--- src/rtl/multiplier_iter_if.sv ---
// Operand/result stream bundle for multiplier_iter: request side (A, B, is_signed)
// and result side (ans), each with its own valid/ready pair.
interface multiplier_iter_if #(
  parameter int WIDTH = 6
);
  logic                 in_valid;
  logic                 in_ready;
  logic [WIDTH-1:0]     A;
  logic [WIDTH-1:0]     B;
  logic                 is_signed;
  logic                 out_valid;
  logic                 out_ready;
  logic [2*WIDTH-1:0]   ans;

  modport master (
    output in_valid, A, B, is_signed, out_ready,
    input  in_ready, out_valid, ans
  );

  modport slave (
    input  in_valid, A, B, is_signed, out_ready,
    output in_ready, out_valid, ans
  );
endinterface

--- src/rtl/multiplier_iter.sv ---
// Iterative shift-add WIDTHxWIDTH multiplier (signed/unsigned), one adder reused WIDTH cycles.
// ans valid WIDTH cycles after accept and held until out_ready; operands accepted only when idle.
module multiplier_iter #(
  parameter int WIDTH = 6
) (
  input  logic             clk,
  input  logic             rst,
  multiplier_iter_if.slave bus
);

  localparam int CW = (WIDTH > 1) ? $clog2(WIDTH) : 1;
  localparam logic [CW-1:0] LAST = CW'(WIDTH - 1);

  typedef enum logic [1:0] {IDLE, CALC, DONE} state_t;

  state_t               state;
  state_t               state_nxt;
  logic [WIDTH-1:0]     mcand;
  logic [WIDTH-1:0]     mplier;
  logic [WIDTH-1:0]     acc_hi;
  logic                 neg;
  logic [CW-1:0]        cnt;
  logic [2*WIDTH-1:0]   ans_q;

  logic                 accept;
  logic [WIDTH-1:0]     a_abs;
  logic [WIDTH-1:0]     b_abs;
  logic [WIDTH-1:0]     addend;
  logic [WIDTH:0]       sum;
  logic [2*WIDTH-1:0]   prod;
  logic [2*WIDTH-1:0]   ans_nxt;

  assign accept = bus.in_valid && bus.in_ready;

  // Magnitudes as WIDTH-bit unsigned: the most negative value maps to 2^(WIDTH-1).
  assign a_abs = (bus.is_signed && bus.A[WIDTH-1]) ? -bus.A : bus.A;
  assign b_abs = (bus.is_signed && bus.B[WIDTH-1]) ? -bus.B : bus.B;

  assign addend  = mplier[0] ? mcand : '0;
  assign sum     = {1'b0, acc_hi} + {1'b0, addend};
  // Product as it stands after this cycle's shift; only used on the last step.
  assign prod    = {sum, mplier[WIDTH-1:1]};
  assign ans_nxt = neg ? -prod : prod;

  always_ff @(posedge clk) begin
    if (rst) begin
      state <= IDLE;
    end else begin
      state <= state_nxt;
    end
  end

  always_comb begin
    state_nxt = state;
    case (state)
      IDLE:    if (accept) state_nxt = CALC;
      CALC:    if (cnt == LAST) state_nxt = DONE;
      DONE:    if (bus.out_ready) state_nxt = IDLE;
      default: state_nxt = IDLE;
    endcase
  end

  always_comb begin
    bus.in_ready  = (state == IDLE) && !rst;
    bus.out_valid = (state == DONE);
  end

  always_ff @(posedge clk) begin
    if (rst) begin
      mcand  <= '0;
      mplier <= '0;
      acc_hi <= '0;
      neg    <= 1'b0;
      cnt    <= '0;
      ans_q  <= '0;
    end else begin
      case (state)
        IDLE: begin
          if (accept) begin
            mcand  <= a_abs;
            mplier <= b_abs;
            acc_hi <= '0;
            neg    <= bus.is_signed && (bus.A[WIDTH-1] ^ bus.B[WIDTH-1]);
            cnt    <= '0;
          end
        end
        CALC: begin
          acc_hi <= sum[WIDTH:1];
          mplier <= {sum[0], mplier[WIDTH-1:1]};
          cnt    <= cnt + 1'b1;
          if (cnt == LAST) begin
            ans_q <= ans_nxt;
          end
        end
        default: ;
      endcase
    end
  end

  assign bus.ans = ans_q;

endmodule

--- src/flat_wrapper.sv ---
// flat-port wrapper written by rule: the top's interface ports become plain ports
module multiplier_iter_flat 
#(
  parameter int WIDTH = 6
)
  (clk, rst, bus_in_valid, bus_A, bus_B, bus_is_signed, bus_out_ready, bus_in_ready, bus_out_valid, bus_ans);
  multiplier_iter_if #(.WIDTH(WIDTH)) bus_i ();
  input  logic clk;
  input  logic rst;
  input wire logic [$bits(bus_i.in_valid)-1:0] bus_in_valid;
  input wire logic [$bits(bus_i.A)-1:0] bus_A;
  input wire logic [$bits(bus_i.B)-1:0] bus_B;
  input wire logic [$bits(bus_i.is_signed)-1:0] bus_is_signed;
  input wire logic [$bits(bus_i.out_ready)-1:0] bus_out_ready;
  output wire logic [$bits(bus_i.in_ready)-1:0] bus_in_ready;
  output wire logic [$bits(bus_i.out_valid)-1:0] bus_out_valid;
  output wire logic [$bits(bus_i.ans)-1:0] bus_ans;
  assign bus_i.in_valid = bus_in_valid;
  assign bus_i.A = bus_A;
  assign bus_i.B = bus_B;
  assign bus_i.is_signed = bus_is_signed;
  assign bus_i.out_ready = bus_out_ready;
  assign bus_in_ready = bus_i.in_ready;
  assign bus_out_valid = bus_i.out_valid;
  assign bus_ans = bus_i.ans;
  multiplier_iter #(.WIDTH(WIDTH)) u_core (.clk(clk), .rst(rst), .bus(bus_i));
endmodule
--- config.mk ---
export PLATFORM = ihp-sg13g2
export DESIGN_NAME = multiplier_iter_flat
export DESIGN_NICKNAME = d
export VERILOG_FILES = /design/src/rtl/multiplier_iter_if.sv /design/src/rtl/multiplier_iter.sv /design/src/flat_wrapper.sv
export SDC_FILE = /design/constraint.sdc
export NUM_CORES = 1
export LEC_CHECK = 0
export BUFFER_PORTS_ARGS = -buffer_cell sg13g2_buf_2
export CAP_MARGIN = 25
export CORE_MARGIN = 20
export CORE_UTILIZATION = 35
export DETAILED_ROUTE_END_ITERATION = 6
export HOLD_SLACK_MARGIN = 0.05
export SYNTH_ARGS = -nofsm -noshare
export SYNTH_HDL_FRONTEND = slang
export SYNTH_SLANG_ARGS = --single-unit
--- constraint.sdc ---
create_clock -name clk -period 1.5 [get_ports clk]
set_input_delay 0.075 -clock clk [delete_from_list [all_inputs] [get_ports clk]]
set_output_delay 0.075 -clock clk [all_outputs]
set_load 0.005 [all_outputs]
==> out/qor.csv, run 1 <==
stage,metric,value,unit
final_layout,filler cell count,744,
place,Post-Place Cells,396,
cts,H-tree depth,3,
yosys,Yosys reg bits,36,
timing,worst-margin pin slew,0.348,ns
drt,Vias per Instance,5.41,
drt,Metal4 Wirelength,211,um
floorplanning,Tapcells,0,
global_routing,first-pass GRT wire length,13600,um
timing,Slew headroom,86.1,%
floorplanning,row cnt,28,
setup_path,Critical Path Source Type,flip-flop,
floorplanning,Core Box Area,11700,sq um
global_routing,total track usage,5.30,%
cts,Num CTS Buffers,9,
timing,RSZ-0062 raised after global routing,true,
floorplanning,die height,151,um
cts,CTS tree,done,
cts,later-pin clock latency in the skew report,0.23,ns
cts,root buf cell,buf_4,
cts,"Reg clk slew, reported paths",0.05,ns
global_routing,antenna violations before repair,0,
timing,Final Cycle Share,102,%
timing,fin crit period,1.53,ns
drt,routed wl Metal3,3560,um
timing,max-fanout violation count,0,
timing,clk_skew,0.00954,ns
hold_path,Hold Crit Class,in -> reg,
place,HPWL after detailed placement,6740,um
setup_path,CP required,1.58,ns
global_routing,vias in the first global route,2337,
drt,DRT Wirelength,8470,um
outcome,failing checks,setup timing,
drt,DRT Metal2 WL,4690,um
final_layout,antenna diode count,0,
timing,count of final hold-check violations,0,
drt,DRC,0,
cts,clk buf depth,2,
setup_path,CP max FO,4,
floorplanning,Initial Util,36.7,%
global_routing,largest net degree at the start of global routing,9,
final_layout,Final Non-Filler Cells,428,
timing,f_max,652,MHz
timing,final hold slack,0.0629,ns
global_routing,total congestion overflow,0,
final_layout,Util after Layout,46.4,%
timing,final setup TNS,-0.0595,ns
final_layout,"commonest non-fill, non-tap cell in the layout",buf_1,
setup_path,Worst Path Arrival,1.62,ns
drt,WL per Instance,19.8,um
setup_path,Setup crit start,u_core.acc_hi[1]$_SDFFE_PP0P_,
outcome,status,"finished, violations left",
drt,"antenna viol nets, final",0,
yosys,synth warn,1,
setup_path,Setup Crit Path Kind,reg -> reg,
yosys,Post-Synthesis Cell Area,4280,sq um
yosys,sequential area share after synthesis,41.2,%
run,max cap viols,0,
drt,drt pass-1 iters,4,
floorplanning,chip width,151,um
place,routability cong.,0.507,
hold_path,worst hold start,bus_is_signed,
drt,vias,2315,
setup_path,r2r startpoint,u_core.acc_hi[1]$_SDFFE_PP0P_,
drt,DRT iter0 DRCs,119,
cts,clock sink count,36,
pwr,pwr/cell area,378,nW/um^2
timing,final setup vio count,2,
floorplanning,die area,22700,sq um
pwr,worst vdd ir,3750,uV
floorplanning,I/O pin total,31,
yosys,number of library cell types mapped by synthesis,30,
setup_path,element type at the critical path end,flip-flop,
final_layout,nets,443,
pwr,static leakage,0.408,uW
yosys,cells after synthesis,297,
final_layout,P&R area growth vs syn,26.5,%
final_layout,"commonest non-fill, non-tap cells in the layout","buf_1 (50), buf_2 (38), nor2_1 (36), tiehi (36), dfrbpq_1 (34)",
place,Port Buf Inserts,30,
timing,fin worst setup slack,-0.0348,ns
timing,Final Max Tran Viols,0,
final_layout,fraction of layout instances using a drive strength above 1,13.8,%
yosys,synthesized area per cell,14.4,sq um
-- where the power goes --
group          switching [uW]  internal (uW)  total, uW
Sequential               21.6           1340       1360
Combinational             128           98.7        227
Clock                     236            228        465
-- cell type report --
type | count | area (sq um) | area share [%]
multi-input cells | 234 | 2330 | 43.1
flip-flops and latches | 36 | 1770 | 32.6
repair buffers | 96 | 833 | 15.4
tie cells | 36 | 261 | 4.82
clock buffers | 9 | 131 | 2.41
inverters | 13 | 70.8 | 1.31
clock inverters | 4 | 21.8 | 0.402
-- path summary, 6_finish.rpt --
check | cells past startpoint | endpoint | slack (ns)
setup reg to reg | 8 | u_core.bus.ans[11]$_SDFFE_PP0P_ | -0.03
setup / recovery | 8 | u_core.bus.ans[11]$_SDFFE_PP0P_ | -0.03
hold / removal | 3 | u_core.neg$_SDFFE_PP0P_ | 0.06
hold reg to reg | 2 | u_core.bus.ans[10]$_SDFFE_PP0P_ | 0.30
-- what timing repair did --
action	in CTS	in global routing
setup buffers	11	8
setup endpoints to repair	4	8
pin swaps	7	20
hold buffers	5	0
gates resized for setup	1	9
hold endpoints to repair	7	0
-- cell usage after synthesis --
| cell | count | area, sq um |
|---|---|---|
| nor2_1 | 37 | 269 |
| dfrbpq_1 | 36 | 1760 |
| o21ai_1 | 28 | 254 |
| nand2_1 | 24 | 174 |
| a21oi_1 | 23 | 209 |
| nor3_1 | 15 | 136 |
| xnor2_1 | 15 | 218 |
| a22oi_1 | 14 | 152 |
| inv_1 | 13 | 70.8 |
| nand3_1 | 12 | 109 |
| buf_1 | 9 | 65.3 |
| nand2b_1 | 9 | 81.6 |
| nand3b_1 | 9 | 114 |
| xor2_1 | 9 | 131 |
| and2_1 | 7 | 63.5 |
| a221oi_1 | 6 | 87.1 |
| a21o_1 | 5 | 63.5 |
| nand4_1 | 5 | 54.4 |
| nor2b_1 | 5 | 45.4 |
| buf_4 | 3 | 43.5 |
| and3_1 | 2 | 25.4 |
| and4_1 | 2 | 29.0 |
| or3_1 | 2 | 25.4 |
| buf_8 | 1 | 23.6 |
| mux2_2 | 1 | 20.0 |
| or2_1 | 1 | 9.07 |
| or2_2 | 1 | 10.9 |
| or3_2 | 1 | 14.5 |
| or4_1 | 1 | 14.5 |
| tiehi | 1 | 7.26 |
-- worst max-delay path, stage by stage (launching register included) --
cell	delay (ns)
dfrbpq_2	0.20
a22oi_1	0.14
o21ai_1	0.13
a221oi_1	0.19
a21o_1	0.16
mux2_2	0.19
xnor2_1	0.11
or3_1	0.14
a221oi_1	0.13
-- stage by stage --
step	total power (uW)	setup slack, ns	cell area [sq um]
3_5_place_dp	1580	-0.0741	5040
2_1_floorplan	1510	-0.0847	4540
6_report	2050	-0.0348	5420
5_1_grt	2130	-0.178	5420
4_1_cts	2060	-0.0507	5360
3_3_place_gp	1580	-0.00888	5040
-- flip-flops by register name (all words and copies together) (netlist names) --
signal and flops:
u_core.mcand 6, u_core.state 2, u_core.bus.ans 12, u_core.acc_hi 6, u_core.cnt 3, u_core.mplier 6
u_core.neg 1
-- routing by layer --
layer / part of all wire, % / global-route usage, %
Metal2: 55 / 13.5
Metal3: 42 / 8.28
Metal4: 2.5 / 0
Metal5: 0 / 0
-- cells by family (layout without fill, tap and decap cells) --
logic type	Yosys count	count (layout)	share of synthesized area, %
buf+inv	26	122	4.74
simple gates	133	133	27.4
mux	1	1	0.466
xor+xnor	24	24	8.13
other cells	1	36	0.169
compound gates	76	76	17.9
flops	36	36	41.2
(Power assumes the default switching activity.)
==> run 2: changes to the inputs <==
PLACE_DENSITY = 0.57   (was default)
==> run 2 against run 1 <==
Against the previous run: the run still ends with setup timing unresolved; count of clock-buffer cells in the layout is the same; die area is the same; via count grew 1.6%; register-to-register slack lost 0.02 ns; setup slack lost 0.019 ns; wire length shrank 0.82%; critical path depth grew 4; maximum frequency shrank 1.2%; sequential cell count is the same; clock power shrank 4.3%; final cell count grew 0.47%; largest cell class unchanged; largest power group unchanged.
==> out/qor.csv, run 2 (synthesized netlist as in run 1, its figures left out) <==
stage,metric,value,unit,change
floorplanning,Core Box Area,11700,sq um,unchanged
place,routability cong.,0.494,,-2.6%
floorplanning,Tapcells,0,,unchanged
global_routing,fraction of Metal2 tracks used by global routing,13.4,%,-0.12 points
final_layout,Largest register FFs,12,,unchanged
drt,vias,2353,,+1.6%
global_routing,Metal3 usage,8.22,%,-0.063 points
place,Post-Place Cells,398,,+0.51%
pwr,static leakage,0.405,uW,-0.88%
drt,WL per Instance,19.5,um,-1.3%
cts,CTS tree,done,,
cts,later-pin clock latency in the skew report,0.22,ns,about the same
final_layout,"commonest non-fill, non-tap cells in the layout","buf_1 (53), buf_2 (40), tiehi (36)",,
final_layout,P&R area growth vs syn,26.7,%,
drt,DRT Metal2 WL,4690,um,about the same
timing,clk_skew,0.00506,ns,-0.00448 ns
drt,drt pass-1 iters,4,,unchanged
floorplanning,I/O pin total,31,,unchanged
timing,fin worst setup slack,-0.0541,ns,-0.0192 ns
cts,clock sink count,36,,unchanged
final_layout,antenna diode count,0,,unchanged
place,Port Buf Inserts,30,,unchanged
final_layout,filler cell count,751,,+0.94%
final_layout,multi-input logic area,2350,sq um,+0.62%
drt,Vias per Instance,5.47,,+1.2%
pwr,worst vdd ir,5190,uV,+38%
floorplanning,row cnt,28,,unchanged
setup_path,Setup Crit Path Kind,reg -> reg,,
global_routing,total congestion overflow,0,,unchanged
setup_path,element type at the critical path end,flip-flop,,
run,max cap viols,0,,unchanged
timing,final setup vio count,4,,+2
timing,Slew headroom,91.2,%,+5.1 points
cts,"Reg clk slew, reported paths",0.04,ns,about the same
timing,count of final hold-check violations,0,,unchanged
timing,worst-margin pin slew,0.220,ns,-0.128 ns
drt,DRT iter0 DRCs,119,,unchanged
final_layout,Final Non-Filler Cells,430,,+0.47%
cts,root buf cell,buf_4,,
global_routing,total track usage,5.26,%,-0.045 points
setup_path,FF-to-FF setup slack,-0.05,ns,-0.02 ns
global_routing,first-pass GRT wire length,13700,um,+0.90%
timing,max-fanout violation count,0,,unchanged
global_routing,vias in the first global route,2445,,+4.6%
global_routing,GR Util Metal4,0,%,unchanged
floorplanning,chip width,151,um,unchanged
outcome,status,"finished, violations left",,
final_layout,"commonest non-fill, non-tap cell in the layout",buf_1,,
pwr,pwr/cell area,373,nW/um^2,-1.3%
global_routing,GRT Max-Usage Layer,Metal2,,
floorplanning,Initial Util,36.7,%,unchanged
final_layout,total area of sequential cells,1770,sq um,unchanged
drt,"antenna viol nets, final",0,,unchanged
hold_path,Hold Crit Class,in -> reg,,
global_routing,antenna violations before repair,0,,unchanged
setup_path,CP required,1.60,ns,+0.02 ns
place,Setup WS pre-CTS,-0.0749,ns,-0.000788 ns
timing,f_max,643,MHz,-1.2%
drt,routed wl Metal3,3570,um,about the same
drt,DRC,0,,unchanged
floorplanning,die height,151,um,unchanged
timing,fin crit period,1.55,ns,+0.0192 ns
final_layout,Util after Layout,46.5,%,+0.093 points
timing,Final Cycle Share,104,%,+1.3 points
place,HPWL after detailed placement,6700,um,-0.55%
timing,Final Max Tran Viols,0,,unchanged
pwr,Design Power,2030,uW,-1.1%
final_layout,fraction of layout instances using a drive strength above 1,14.4,%,+0.63 points
cts,clk buf depth,2,,unchanged
setup_path,Critical Path Source Type,flip-flop,,
outcome,failing checks,setup timing,,
timing,RSZ-0062 raised after global routing,true,,
global_routing,largest net degree at the start of global routing,9,,unchanged
drt,DRT Wirelength,8400,um,-0.82%
final_layout,nets,445,,+0.45%
floorplanning,die area,22700,sq um,unchanged
drt,Metal4 Wirelength,142,um,-33%
setup_path,CP max FO,4,,unchanged
setup_path,Worst Path Arrival,1.65,ns,+0.03 ns
cts,H-tree depth,3,,unchanged
cts,Num CTS Buffers,9,,unchanged
timing,final setup TNS,-0.128,ns,-0.0685 ns
run 2: what timing repair did:
action | 4_1_cts | 5_1_grt
endpoints found under the hold margin | 7 | 0
setup buffers | 7 | 8
pin swaps | 9 | 16
endpoints found under the setup margin | 3 | 7
hold buffers | 5 | 0
gates resized for setup | 4 | 12
run 2: critical path: stages, from the launching register on:
cell	delay, ns
dfrbpq_2	0.20
a22oi_1	0.14
buf_2	0.12
buf_1	0.07
buf_1	0.06
nand3b_1	0.07
a22oi_1	0.06
a221oi_1	0.20
nand4_1	0.12
buf_2	0.12
o21ai_1	0.11
xnor2_1	0.11
o21ai_1	0.07
run 2: cell type report:
class / instances / area share, %
tie: 36 / 4.81
sequential: 36 / 32.6
multi-input combinational: 234 / 43.2
timing repair buffer: 98 / 15.3
inverter: 13 / 1.30
clock inverter: 4 / 0.401
clock buffer: 9 / 2.41
run 2: power breakdown:
part           internal [uW]  total [uW]  switching [uW]
Sequential              1340        1360            21.2
Clock                    228         445             217
Combinational           94.8         224             129
Total                   1660        2030             368
run 2: worst paths after layout:
path                                  start                               to  cells past startpoint
min                           bus_is_signed          u_core.neg$_SDFFE_PP0P_                      3
max reg2reg    u_core.mcand[1]$_SDFFE_PP0P_  u_core.bus.ans[10]$_SDFFE_PP0P_                     12
max            u_core.mcand[1]$_SDFFE_PP0P_  u_core.bus.ans[10]$_SDFFE_PP0P_                     12
min reg2reg  u_core.bus.ans[8]$_SDFFE_PP0P_   u_core.bus.ans[8]$_SDFFE_PP0P_                      2
run 2: per-layer routing:
metal / up-vias / share of wire (%)
Metal1: 1299 / -
Metal2: 1021 / 56
Metal3: 33 / 42
Metal4: 0 / 1.7
Metal5: - / 0
run 2: per-stage QoR:
step                      instance area [sq um]  hold WS, ns
after detailed placement                   5040        0.255
after global placement                     5040        0.251
after global routing                       5430       0.0519
after floorplan                            4540        0.171
after CTS                                  5330       0.0575
final                                      5430       0.0677
